File: src/rtl/uart_rx.sv
// uart_rx: 8-bit UART receiver, LSB first, with a one-entry output buffer.
// The default build is 8N1 framing.
// Define UART_RX_PARITY_EN to add a parity bit between the data and the stop bit.
// PARITY_ODD selects even (0) or odd (1) parity when that bit is present.
// All logic runs on the rising edge of clock.
// i_reset is synchronous and active-high.
module uart_rx #(
  parameter int CLKS_PER_BIT = 217,
  parameter int PARITY_ODD   = 0
) (
  input  logic       clock,
  input  logic       i_reset,
  input  logic       i_rx,
  output logic [7:0] o_data,
  output logic       o_valid,
  input  logic       i_ready,
  output logic       o_frame_err,
  output logic       o_overrun,
  output logic       o_parity_err
);

  // Reject parameter values the bit timer cannot represent.
  if (CLKS_PER_BIT < 8 || CLKS_PER_BIT > 65535 || PARITY_ODD < 0 || PARITY_ODD > 1) begin : g_bad_param
    $error("uart_rx: CLKS_PER_BIT must be 8..65535 and PARITY_ODD 0 or 1");
  end

  // The bit timer counts from 0 up to the "last" value of each interval.
  // HALF_LAST is the sample point in the start bit, which lands in mid-bit.
  // BIT_LAST is one full bit time, so later samples stay in mid-bit.
  localparam logic [15:0] HALF_LAST = 16'(CLKS_PER_BIT / 2 - 1);
  localparam logic [15:0] BIT_LAST  = 16'(CLKS_PER_BIT - 1);

  localparam logic [2:0] IDLE      = 3'd0;
  localparam logic [2:0] START     = 3'd1;
  localparam logic [2:0] DATA      = 3'd2;
  localparam logic [2:0] STOP      = 3'd4;
  localparam logic [2:0] WAIT_HIGH = 3'd5;
`ifdef UART_RX_PARITY_EN
  localparam logic [2:0] PARITY    = 3'd3;
  localparam logic       ODD       = (PARITY_ODD != 0);
`endif

  logic        rx_meta;
  logic        rx_s;
  logic [2:0]  state;
  logic [15:0] clk_cnt;
  logic [2:0]  bit_idx;
  logic [7:0]  shift;
  logic        half_tick;
  logic        bit_tick;
  logic        accept_byte;
`ifdef UART_RX_PARITY_EN
  logic        parity_bad;
`endif

  // Two-flop synchronizer for the asynchronous line.
  // Both flops reset to idle-high, so leaving reset never looks like a start bit.
  always_ff @(posedge clock) begin
    if (i_reset) begin
      rx_meta <= 1'b1;
      rx_s    <= 1'b1;
    end else begin
      rx_meta <= i_rx;
      rx_s    <= rx_meta;
    end
  end

  // Timer ticks and the strobe for a byte that completed cleanly.
  // A byte is clean when its stop bit is high and its parity (if present) matched.
  always_comb begin
    half_tick = (clk_cnt == HALF_LAST);
    bit_tick  = (clk_cnt == BIT_LAST);
`ifdef UART_RX_PARITY_EN
    accept_byte = (state == STOP) && bit_tick && rx_s && !parity_bad;
`else
    accept_byte = (state == STOP) && bit_tick && rx_s;
`endif
  end

  // Receive FSM: bit timing, data shifting and the error pulses.
  // An error pulse is cleared every cycle unless an error is detected in that cycle.
  always_ff @(posedge clock) begin
    if (i_reset) begin
      state       <= IDLE;
      clk_cnt     <= '0;
      bit_idx     <= '0;
      shift       <= '0;
      o_frame_err <= 1'b0;
`ifdef UART_RX_PARITY_EN
      parity_bad   <= 1'b0;
      o_parity_err <= 1'b0;
`endif
    end else begin
      o_frame_err <= 1'b0;
`ifdef UART_RX_PARITY_EN
      o_parity_err <= 1'b0;
`endif
      case (state)
        IDLE: begin
          clk_cnt <= '0;
          bit_idx <= '0;
`ifdef UART_RX_PARITY_EN
          parity_bad <= 1'b0;
`endif
          if (!rx_s) begin
            state <= START;
          end
        end

        START: begin
          if (half_tick) begin
            clk_cnt <= '0;
            // A line that is high again at mid start bit was a glitch, not a start bit.
            state   <= rx_s ? IDLE : DATA;
          end else begin
            clk_cnt <= clk_cnt + 16'd1;
          end
        end

        DATA: begin
          if (bit_tick) begin
            clk_cnt <= '0;
            shift   <= {rx_s, shift[7:1]};
            bit_idx <= bit_idx + 3'd1;
            if (bit_idx == 3'd7) begin
`ifdef UART_RX_PARITY_EN
              state <= PARITY;
`else
              state <= STOP;
`endif
            end
          end else begin
            clk_cnt <= clk_cnt + 16'd1;
          end
        end

`ifdef UART_RX_PARITY_EN
        PARITY: begin
          if (bit_tick) begin
            clk_cnt <= '0;
            state   <= STOP;
            // Report a parity mismatch at once.
            // parity_bad is kept so the byte is discarded at the stop bit.
            if ((^shift ^ rx_s) != ODD) begin
              parity_bad   <= 1'b1;
              o_parity_err <= 1'b1;
            end
          end else begin
            clk_cnt <= clk_cnt + 16'd1;
          end
        end
`endif

        STOP: begin
          if (bit_tick) begin
            clk_cnt <= '0;
            if (rx_s) begin
              state <= IDLE;
            end else begin
              o_frame_err <= 1'b1;
              state       <= WAIT_HIGH;
            end
          end else begin
            clk_cnt <= clk_cnt + 16'd1;
          end
        end

        WAIT_HIGH: begin
          // A break holds the line low. Wait for it to go high before looking for a new start bit.
          clk_cnt <= '0;
          if (rx_s) begin
            state <= IDLE;
          end
        end

        default: begin
          state   <= IDLE;
          clk_cnt <= '0;
          bit_idx <= '0;
        end
      endcase
    end
  end

  // One-entry output buffer with valid/ready handshake and overrun detection.
  // If a new byte arrives in the same cycle as a handshake, the new byte takes the freed slot.
  always_ff @(posedge clock) begin
    if (i_reset) begin
      o_data    <= 8'h00;
      o_valid   <= 1'b0;
      o_overrun <= 1'b0;
    end else begin
      o_overrun <= 1'b0;
      if (accept_byte) begin
        if (o_valid && !i_ready) begin
          o_overrun <= 1'b1;
        end else begin
          o_data  <= shift;
          o_valid <= 1'b1;
        end
      end else if (o_valid && i_ready) begin
        o_valid <= 1'b0;
      end
    end
  end

`ifndef UART_RX_PARITY_EN
  assign o_parity_err = 1'b0;
`endif

endmodule

File: config.mk
export PLATFORM = asap7
export DESIGN_NAME = uart_rx
export DESIGN_NICKNAME = d
export VERILOG_FILES = /design/src/rtl/uart_rx.sv
export SDC_FILE = /design/constraint.sdc
export NUM_CORES = 1
export LEC_CHECK = 0
export BUFFER_PORTS_ARGS = -buffer_cell BUFx4_ASAP7_75t_R
export CORE_MARGIN = 1
export CORE_UTILIZATION = 45
export CORNER = TC
export DETAILED_ROUTE_END_ITERATION = 16
export PLACE_DENSITY = 0.65
export RECOVER_POWER = 50
export SYNTH_ARGS = -nofsm -noshare
export SYNTH_HDL_FRONTEND = slang
export SYNTH_SLANG_ARGS = --single-unit
File: constraint.sdc
# times in ps, capacitances in fF
create_clock -name clock -period 482 [get_ports clock]
set_input_delay 48.2 -clock clock [delete_from_list [all_inputs] [get_ports clock]]
set_output_delay 48.2 -clock clock [all_outputs]
set_load 2 [all_outputs]
==> impl_metrics.csv, run 1 <==
group,metric,value,unit
outcome,outcome,"finished clean",
timing,slew_violations,0,
place,io_buffer_count,14,
final_layout,fin_nets,237,
run,maxCapViolCount,0,
worst_setup_path,slowest_delay,82,ps
yosys,ys_warn_count,1,
floorplanning,die_h,10.0,microns
worst_setup_path,worst_setup_path_end_kind,"flop",
power,ir_drop,1.48,mV
routing,drt-initial-drc-count,47,
cts,cts_resized,0,
yosys,syn_avg_cell_area,0.131,sq um
final_layout,area_delta_synth_final,11.1,%
cts,cts_tree,"done",
timing,clock.fmax,3100,MHz
floorplanning,fp-row-count,29,
routing,via_per_inst,6.13,
worst_setup_path,path_class,"reg -> reg",
power,leakage,29.6,nW
final_layout,fillCellCount,330,
place,hpwl,289,microns
yosys,syn_inst,220,
global_routing,grt_pass1_wl,681,microns
global_routing,grt_max_degree,28,
yosys,synthFlopType,"DFFHQNx1",
worst_setup_path,startpoint_type,"flop",
routing,drc,0,
routing,antenna_left,0,
routing,wl,408,microns
final_layout,fin_area,32.0,sq um
power,power_density,7260,nW/um^2
cts,root_buffer,"BUFx2",
routing,routedWlPerCell,1.40,microns
cts,clock_path_buffers,2,
yosys,synth_commonest_cells,"43 x DFFHQNx1, 32 x NAND2x1, 30 x INVx1",
final_layout,drive_above_1_share,0.282,
worst_setup_path,critical_path.cell_chain,"OR5x1 > OR4x1 > OR4x1 > XOR2x2 > AND2x4",
worst_setup_path,critPathArrivalTime,366,ps
worst_setup_path,timing.reg2reg.setup_slack,159,ps
timing,setup_viol,0,
final_layout,antenna_cells,0,
yosys,synth.distinct_cells,30,
timing,finalHoldViolations,0,
place,place_ws,164,ps
cts,clk_latency,55,ps
routing,dr.pass1.iters,3,
timing,worst_slack,159,ps
floorplanning,start_util,0.463,
cts,hold_buffers,0,
yosys,yosys.cell_count.top_type,"DFFHQNx1",
worst_setup_path,crit_family,"simple AND/OR/NAND/NOR gates",
cts,clkSlewWorstSetupHoldPaths,38,ps
timing,skew,4.91,ps
cts,numCtsBuffers,5,
min_path,hold_path.class,"in -> reg",
yosys,ys_seq_area_frac,0.436,
timing,rsz0062_at_grt,"no",
floorplanning,pin_count,16,
yosys,yosys.area.top_type_share,0.436,
yosys,ys_async_sr_fraction,0,
timing,slew-limit-headroom,0.497,
timing,setup-tns-final,0,ps
yosys,syn_area,28.8,sq um
worst_setup_path,crit_path_max_fanout,8,
cts,htreeDepth,2,
floorplanning,core,62.2,sq um
floorplanning,die_w,10.0,microns
worst_setup_path,crit_buf_inv,0,
global_routing,grt_overflow,0,
place,dpl_cell_area,31.2,sq um
routing,via_count,1789,
global_routing,global_route.usage.total,0.0522,
cts,clock-sinks,43,
yosys,syn-num-nets,224,
worst_setup_path,critPathRequiredTime,525,ps
timing,worst_pin_slew,161,ps
yosys,ys_ff_latch,43,
global_routing,grt_pass1_vias,1616,
timing,fin_crit_sh,0.670,
place,gp_congestion,0.534,
yosys,synth_top_cell_by_area,"DFFHQNx1",
cts,postCtsSetupBuffers,0,
yosys,synthTopCellsByArea,"DFFHQNx1 44%, NAND2x1 9.7%, OA211x2 7.3%",
floorplanning,die_area,99.9,sq um
worst_setup_path,cpMaxStageDelayCell,"DFFHQNx1",
timing,period_needed,323,ps
worst_setup_path,worst_path_most_repeated_cell,"OR4x1",
==> cell families (layout without fill, tap and decap cells) <==
group                     after synthesis  in the layout  synth area share
AOI/OAI and AO/OA                      34             34             0.144
DFF                                    43             43             0.436
buffers and inverters                  38             52            0.0689
other                                   1              1           0.00152
and+or+nand+nor                       101            101             0.333
xor gates and xnor gates                3              3            0.0167
==> where the power goes <==
| group | switching (mW) | total [mW] | internal [mW] |
|---|---|---|---|
| Sequential | 0.00724 | 0.120 | 0.113 |
| Clock | 0.0339 | 0.0578 | 0.0239 |
| Combinational | 0.0317 | 0.0544 | 0.0227 |
==> registers in the layout, indices dropped and copies added, names as in the netlist <==
name	count
o_valid	1
o_overrun	1
o_frame_err	1
bit_idx	3
rx_meta	1
o_data	8
state	3
rx_s	1
clk_cnt	16
shift	8
==> worst reg2reg max path, delay by kind of cell, from the launching register on <==
| kind | cells | stage delay (ps) |
|---|---|---|
| flops | 1 | 82 |
| xor+xnor | 1 | 37 |
| simple gates | 4 | 194 |
==> area by class of cell <==
| cell class | count | area, sq um | share of cell area |
|---|---|---|---|
| clock inverter | 1 | 0.0729 | 0.00228 |
| clock buffer | 7 | 0.685 | 0.0214 |
| inverter | 30 | 1.31 | 0.0410 |
| tie | 1 | 0.0437 | 0.00137 |
| tap | 58 | 1.69 | 0.0529 |
| multi-input combinational | 138 | 14.2 | 0.444 |
| sequential | 43 | 12.5 | 0.392 |
| timing repair buffer | 14 | 1.43 | 0.0447 |
==> layout by cell type (no fill, tap or decap), types with 5 or more instances in the layout <==
cell and count:
DFFHQNx1 43, NAND2x1 32, INVx1 30, OA211x2 18, AND3x1 15, BUFx4 14
OR3x1 9, OR2x2 9, AND4x1 8, OR4x1 6, NOR2x1 6, AND2x2 6
OA21x2 5, BUFx2 5
==> metrics by stage <==
stage           util  hold WS [ps]  std cells  total power [mW]
2_1_floorplan      -          45.7        220             0.177
3_3_place_gp   0.502          46.4        284             0.179
3_5_place_dp   0.502          47.4        284             0.179
4_1_cts        0.515          16.2        292             0.233
5_1_grt        0.514          13.3        292             0.239
6_report       0.514          17.6        292             0.232
==> worst paths after layout <==
path | start | to | cells past startpoint
min | i_rx | rx_meta | 2
max reg2reg | clk_cnt[0] | clk_cnt[15] | 5
max | clk_cnt[0] | clk_cnt[15] | 5
min reg2reg | rx_meta | rx_s | 1
==> layer usage <==
metal / routed length (microns) / vias up / global-route usage
M7: 0 / - / 0
M1: - / 771 / -
M2: 187 / 945 / 0.123
M5: 9 / 0 / 0.0154
M4: 25 / 16 / 0.0205
M6: 0 / 0 / 0
M3: 186 / 57 / 0.0962
No activity file was read; power rests on OpenSTA's default activity.
==> run 2, diff against run 1 <==
--- a/config.mk
+++ b/config.mk
@@ -5,12 +5,13 @@
 export SDC_FILE = /design/constraint.sdc
 export NUM_CORES = 1
 export LEC_CHECK = 0
+export ABC_AREA = 1
 export BUFFER_PORTS_ARGS = -buffer_cell BUFx4_ASAP7_75t_R
 export CORE_MARGIN = 1
 export CORE_UTILIZATION = 45
 export CORNER = TC
 export DETAILED_ROUTE_END_ITERATION = 16
-export PLACE_DENSITY = 0.65
+export PLACE_DENSITY = 0.67
 export RECOVER_POWER = 50
 export SYNTH_ARGS = -nofsm -noshare
 export SYNTH_HDL_FRONTEND = slang
==> constraint.sdc (replaced) <==
# times in ps, capacitances in fF
create_clock -name clock -period 290 [get_ports clock]
set_input_delay 29 -clock clock [delete_from_list [all_inputs] [get_ports clock]]
set_output_delay 29 -clock clock [all_outputs]
set_load 2 [all_outputs]
==> run 2 against run 1 <==
Register-to-register slack worse by 150 ps. Sequential power rose by 65%. Critical path depth is 2 higher. Area after synthesis is 14% higher. Via count rose by 5.0%. Clock skew up 0.30 ps. Worst setup slack worse by 150 ps. Total power increased by 89%. Critical path type unchanged. Largest power group unchanged.
==> impl_metrics.csv, run 2 <==
group,metric,value,unit
outcome,outcome,"finished clean",
cts,numCtsBuffers,5,
routing,routedWlPerCell,1.28,microns
final_layout,fillCellCount,392,
floorplanning,die_area,111,sq um
final_layout,final_cell_mix,"43 x DFFHQNx1, 40 x INVx1, 32 x NOR2x1",
routing,via_count,1879,
yosys,synthFlopType,"DFFHQNx1",
worst_setup_path,critPathArrivalTime,316,ps
routing,dr.pass1.iters,3,
worst_setup_path,path_class,"reg -> reg",
floorplanning,pin_count,16,
power,power,0.438,mW
cts,clock_path_buffers,2,
routing,antenna_left,0,
global_routing,grt_pass1_wl,767,microns
cts,postCtsSetupBuffers,0,
final_layout,antenna_cells,0,
power,p_sw_frac,0.365,
power,p_comb_frac,0.329,
timing,holdWs,3.80,ps
final_layout,largest_reg_flops,16,
yosys,syn-num-nets,250,
timing,worst_slack,11.9,ps
global_routing,grt_max_degree,18,
yosys,synth_comb_area_leader,"simple AND/OR/NAND/NOR gates",
worst_setup_path,startpoint_type,"flop",
timing,period_needed,278,ps
routing,wl_m2,194,microns
timing,setup-tns-final,0,ps
worst_setup_path,timing.reg2reg.setup_slack,12,ps
timing,fin_crit_sh,0.959,
yosys,synth_compound_area_frac,0.188,
timing,rsz0062_at_grt,"no",
yosys,yosys.area.top_type_share,0.381,
final_layout,top_register,"clk_cnt",
power,switching_power,0.160,mW
power,ir_drop,3.29,mV
yosys,ys_seq_area_frac,0.381,
floorplanning,fp-row-count,31,
final_layout,reg.largest.list,"clk_cnt x16, o_data x8, shift x8",
power,power_frac_seq,0.453,
place,hpwl,337,microns
yosys,ys_ff_latch,43,
final_layout,area_delta_synth_final,12.2,%
routing,wl_m3,201,microns
power,power_density,11900,nW/um^2
yosys,synth.distinct_cells,30,
power,p_clk_frac,0.218,
final_layout,fin_nets,275,
final_layout,final_common_cell,"DFFHQNx1",
timing,worst_pin_slew,98.2,ps
cts,clock-sinks,43,
floorplanning,start_util,0.464,
yosys,ys_async_sr_fraction,0,
cts,cts_resized,0,
power,internal_power,0.278,mW
routing,drt-initial-drc-count,16,
timing,skew,5.20,ps
place,io_buffer_count,14,
global_routing,grt_pass1_vias,1769,
routing,via_per_inst,5.63,
global_routing,grt_overflow,0,
cts,htreeDepth,2,
timing,finalHoldViolations,0,
timing,clock.fmax,3600,MHz
run,maxCapViolCount,0,
yosys,yosys.cell_count.top_type,"DFFHQNx1",
worst_setup_path,crit_path_max_fanout,17,
timing,setup_viol,0,
floorplanning,die_w,10.6,microns
worst_setup_path,critPathRequiredTime,328,ps
routing,dr_wl_m4,24,microns
cts,clkSlewWorstSetupHoldPaths,37,ps
power,leakage,32.6,nW
yosys,syn_inst,246,
place,dpl_cell_area,36.1,sq um
timing,slew-limit-headroom,0.693,
routing,drc,0,
place,place_ws,16.7,ps
yosys,synthAdderAreaFrac,0,
min_path,hold_path.class,"in -> reg",
yosys,synth_top_cell_by_area,"DFFHQNx1",
floorplanning,core,71.0,sq um
floorplanning,die_h,10.6,microns
yosys,ys_warn_count,1,
final_layout,drive_above_1_share,0.257,
yosys,yosys.area_share.simple,0.309,
yosys,syn_area,32.9,sq um
worst_setup_path,r2r_cells,7,
yosys,synth-xor-area-share,0.0390,
cts,root_buffer,"BUFx2",
global_routing,global_route.usage.total,0.0525,
cts,clk_latency,54,ps
yosys,syn_avg_cell_area,0.134,sq um
yosys,synthTopCellsByArea,"DFFHQNx1 38%, NOR2x1 8.5%, OAI21x1 7.1%",
place,gp_congestion,0.533,
yosys,synth_commonest_cells,"43 x DFFHQNx1, 40 x INVx1, 32 x NOR2x1",
worst_setup_path,worst_setup_path_end_kind,"flop",
timing,slew_violations,0,
routing,wl,429,microns
cts,cts_tree,"done",
min_path,hold_depth,3,
final_layout,fin_area,36.9,sq um
## run 2: worst max-delay path, stage by stage (launching register included)
cell      delay (ps)
DFFHQNx1          78
NOR2x2            26
AND2x4            26
NAND2x2           16
NOR2x2            23
NAND2x2           50
NOR2x1            23
AOI211x1          17
## run 2: repair_timing
action	4_1_cts	5_1_grt
hold buffers	2	0
setup endpoints to repair	0	0
hold endpoints to repair	8	0
## run 2: per-stage QoR
step / std cells / util
global placement: 324 / 0.509
floorplan: 246 / -
CTS: 334 / 0.521
global route: 334 / 0.521
finish: 334 / 0.521
detailed placement: 324 / 0.509
## run 2: power groups by stage
stage | clock network (mW) | logic [mW] | registers (mW)
global placement | 0 | 0.144 | 0.207
detailed placement | 0 | 0.145 | 0.207
floorplan | 0 | 0.134 | 0.203
global route | 0.103 | 0.152 | 0.199
finish | 0.0957 | 0.144 | 0.198
CTS | 0.0983 | 0.146 | 0.198
## run 2: worst paths after layout
check | to | startpoint
max | shift[0] | clk_cnt[3]
min | o_overrun | i_ready
max reg2reg | shift[0] | clk_cnt[3]
min reg2reg | rx_s | rx_meta
## run 2: routing by layer
metal,vias to the layer above,GRT usage,part of all wire
M1,828,-,-
M2,987,0.128,0.45
M3,53,0.0950,0.47
M4,11,0.0204,0.056
M5,0,0.0129,0.019
M6,0,0,0
M7,-,0,0
## run 2: layout make-up
cell class                 count  area, sq um  area share
inverter                      41         1.85      0.0501
timing repair buffer          25         2.32      0.0627
clock inverter                 1       0.0729     0.00197
sequential                    43         12.5       0.339
tie                            1       0.0437     0.00118
tap                           62         1.81      0.0489
multi-input combinational    154         17.6       0.477
clock buffer                   7        0.685      0.0185
## run 2: logic make-up after synthesis
| group | after synthesis |
|---|---|
| xor+xnor | 8 |
| simple gates | 95 |
| compound gates | 51 |
| other cells | 1 |
| flops | 43 |
| buf+inv | 48 |
==> run 3, diff against run 2 <==
--- a/config.mk
+++ b/config.mk
@@ -8,10 +8,10 @@
 export ABC_AREA = 1
 export BUFFER_PORTS_ARGS = -buffer_cell BUFx4_ASAP7_75t_R
 export CORE_MARGIN = 1
-export CORE_UTILIZATION = 45
+export CORE_UTILIZATION = 40
 export CORNER = TC
 export DETAILED_ROUTE_END_ITERATION = 16
-export PLACE_DENSITY = 0.67
+export PLACE_DENSITY = 0.62
 export RECOVER_POWER = 50
 export SYNTH_ARGS = -nofsm -noshare
 export SYNTH_HDL_FRONTEND = slang
==> run 3 against run 2 <==
Wire length grew 8.4%. Maximum frequency up 1.9%. First-iteration DRC count increased by 120%. Utilization decreased by 5.4 points. Hold slack got worse by 2.5 ps. Critical endpoint is now o_data[2]. Register-to-register slack gained 5 ps. Clock-buffer cell count down 1. Sequential power hardly changed. Die area grew 10%.
==> impl_metrics.csv, run 3 (synthesis results as in run 2) <==
group,metric,value,unit
outcome,outcome,"finished clean",
floorplanning,pin_count,16,
final_layout,area_delta_synth_final,13.9,%
global_routing,grt_overflow,0,
worst_setup_path,timing.rr.end,"o_data[2]",
final_layout,fin_nets,281,
routing,drc,0,
worst_setup_path,crit_path_max_fanout,14,
worst_setup_path,path_class,"reg -> reg",
worst_setup_path,cpMaxStageDelayCell,"DFFHQNx1",
min_path,min-delay-start,"i_ready",
timing,slew_violations,0,
worst_setup_path,timing.reg2reg.setup_slack,17,ps
cts,htreeDepth,2,
power,power,0.444,mW
routing,dr.pass1.iters,2,
worst_setup_path,r2r-start,"state[0]",
run,maxCapViolCount,0,
routing,via_per_inst,5.60,
final_layout,final_cell_mix,"43 x DFFHQNx1, 41 x INVx1, 33 x NOR2x1",
worst_setup_path,crit_buf_inv,0,
worst_setup_path,critical_path.cell_chain,"NAND2x2 > NOR2x1 > AND2x2 > NAND3x2 > OAI21x1 > AOI21x1",
timing,rsz0062_at_grt,"no",
power,leakage,33.8,nW
worst_setup_path,slowest_delay,84,ps
final_layout,top_register,"clk_cnt",
timing,slew-limit-headroom,0.686,
power,ir_drop,3.15,mV
routing,via_count,1925,
floorplanning,die_area,123,sq um
timing,fin_crit_sh,0.941,
place,dpl_cell_area,36.4,sq um
floorplanning,die_h,11.1,microns
cts,clk_latency,56,ps
routing,drt-initial-drc-count,35,
timing,clock.fmax,3660,MHz
worst_setup_path,startpoint_type,"flop",
timing,worst_pin_slew,101,ps
min_path,hold_path_end,"o_overrun",
cts,cts_tree,"done",
place,hpwl,353,microns
floorplanning,fp-row-count,33,
global_routing,grt_pass1_wl,823,microns
final_layout,final_common_cell,"DFFHQNx1",
worst_setup_path,worst_setup_path_end_kind,"flop",
cts,numCtsBuffers,5,
timing,skew,4.77,ps
routing,routedWlPerCell,1.35,microns
global_routing,grt_max_degree,18,
global_routing,grt_pass1_vias,1835,
routing,wl,465,microns
floorplanning,core,80.4,sq um
final_layout,reg.largest.list,"clk_cnt x16, o_data x8, shift x8",
worst_setup_path,critPathArrivalTime,315,ps
routing,antenna_left,0,
timing,finalHoldViolations,0,
worst_setup_path,critPathRequiredTime,332,ps
cts,clock_path_buffers,2,
worst_setup_path,r2r_cells,6,
cts,cts_resized,0,
floorplanning,start_util,0.410,
timing,setup-tns-final,0,ps
place,gp_congestion,0.532,
min_path,hold_path.class,"in -> reg",
place,io_buffer_count,14,
power,power_density,11800,nW/um^2
floorplanning,die_w,11.1,microns
timing,setup_viol,0,
final_layout,drive_above_1_share,0.266,
timing,period_needed,273,ps
cts,root_buffer,"BUFx2",
worst_setup_path,crit_family,"simple AND/OR/NAND/NOR gates",
final_layout,fin_area,37.5,sq um
final_layout,antenna_cells,0,
final_layout,largest_reg_flops,16,
global_routing,global_route.usage.total,0.0507,
cts,clkSlewWorstSetupHoldPaths,42,ps
min_path,hold_depth,3,
cts,clock-sinks,43,
-- run 3: report_power, final --
group,internal (mW),switching (mW)
combinational,0.0551,0.0918
clock,0.0358,0.0612
sequential,0.186,0.0141
total,0.277,0.167
-- run 3: area by class of cell --
cell class,instances,area (sq um)
fillers,433,42.9
multi-input cells,154,17.5
flip-flops and latches,43,12.5
repair buffers,31,2.95
well taps,66,1.92
inverters,41,1.79
clock buffers,6,0.569
clock inverters,2,0.175
tie cells,1,0.0437
-- run 3: timing repair --
| item | in CTS | in global routing |
|---|---|---|
| hold endpoints to repair | 8 | 0 |
| hold buffers | 2 | 0 |
| setup buffers | 0 | 4 |
| setup endpoints to repair | 0 | 2 |
-- run 3: how the worst max path moves through the flow --
stage / from / end / slack, ps / cells past startpoint
floorplan: clk_cnt[3] / o_data[5] / 29 / 8
global placement: clk_cnt[4] / shift[2] / 20 / 7
detailed placement: state[1] / clk_cnt[15] / 20 / 7
CTS: clk_cnt[4] / shift[0] / 14 / 7
global route: state[0] / o_data[4] / 6 / 6
finish: state[0] / o_data[2] / 17 / 6
-- run 3: per-stage QoR --
step	util	setup WS, ps	instances	hold slack [ps]
2_1_floorplan	-	29.2	246	39.1
4_1_cts	0.464	13.6	340	0.140
3_3_place_gp	0.453	20.2	330	46.2
3_5_place_dp	0.453	20.3	330	46.2
5_1_grt	0.467	6.11	344	1.75
6_report	0.467	17.1	344	1.30
-- run 3: metal layers --
layer / routed length (microns) / track usage / up-vias
M2: 217 / 0.122 / 1019
M3: 214 / 0.0929 / 52
M7: 0 / 0 / -
M1: - / - / 840
M4: 20 / 0.0171 / 14
M6: 0 / 0 / 0
M5: 12 / 0.0164 / 0
-- run 3: worst min-delay path: stages --
cell	delay, ps
BUFx4	19
NOR2x1	12
AND3x1	18
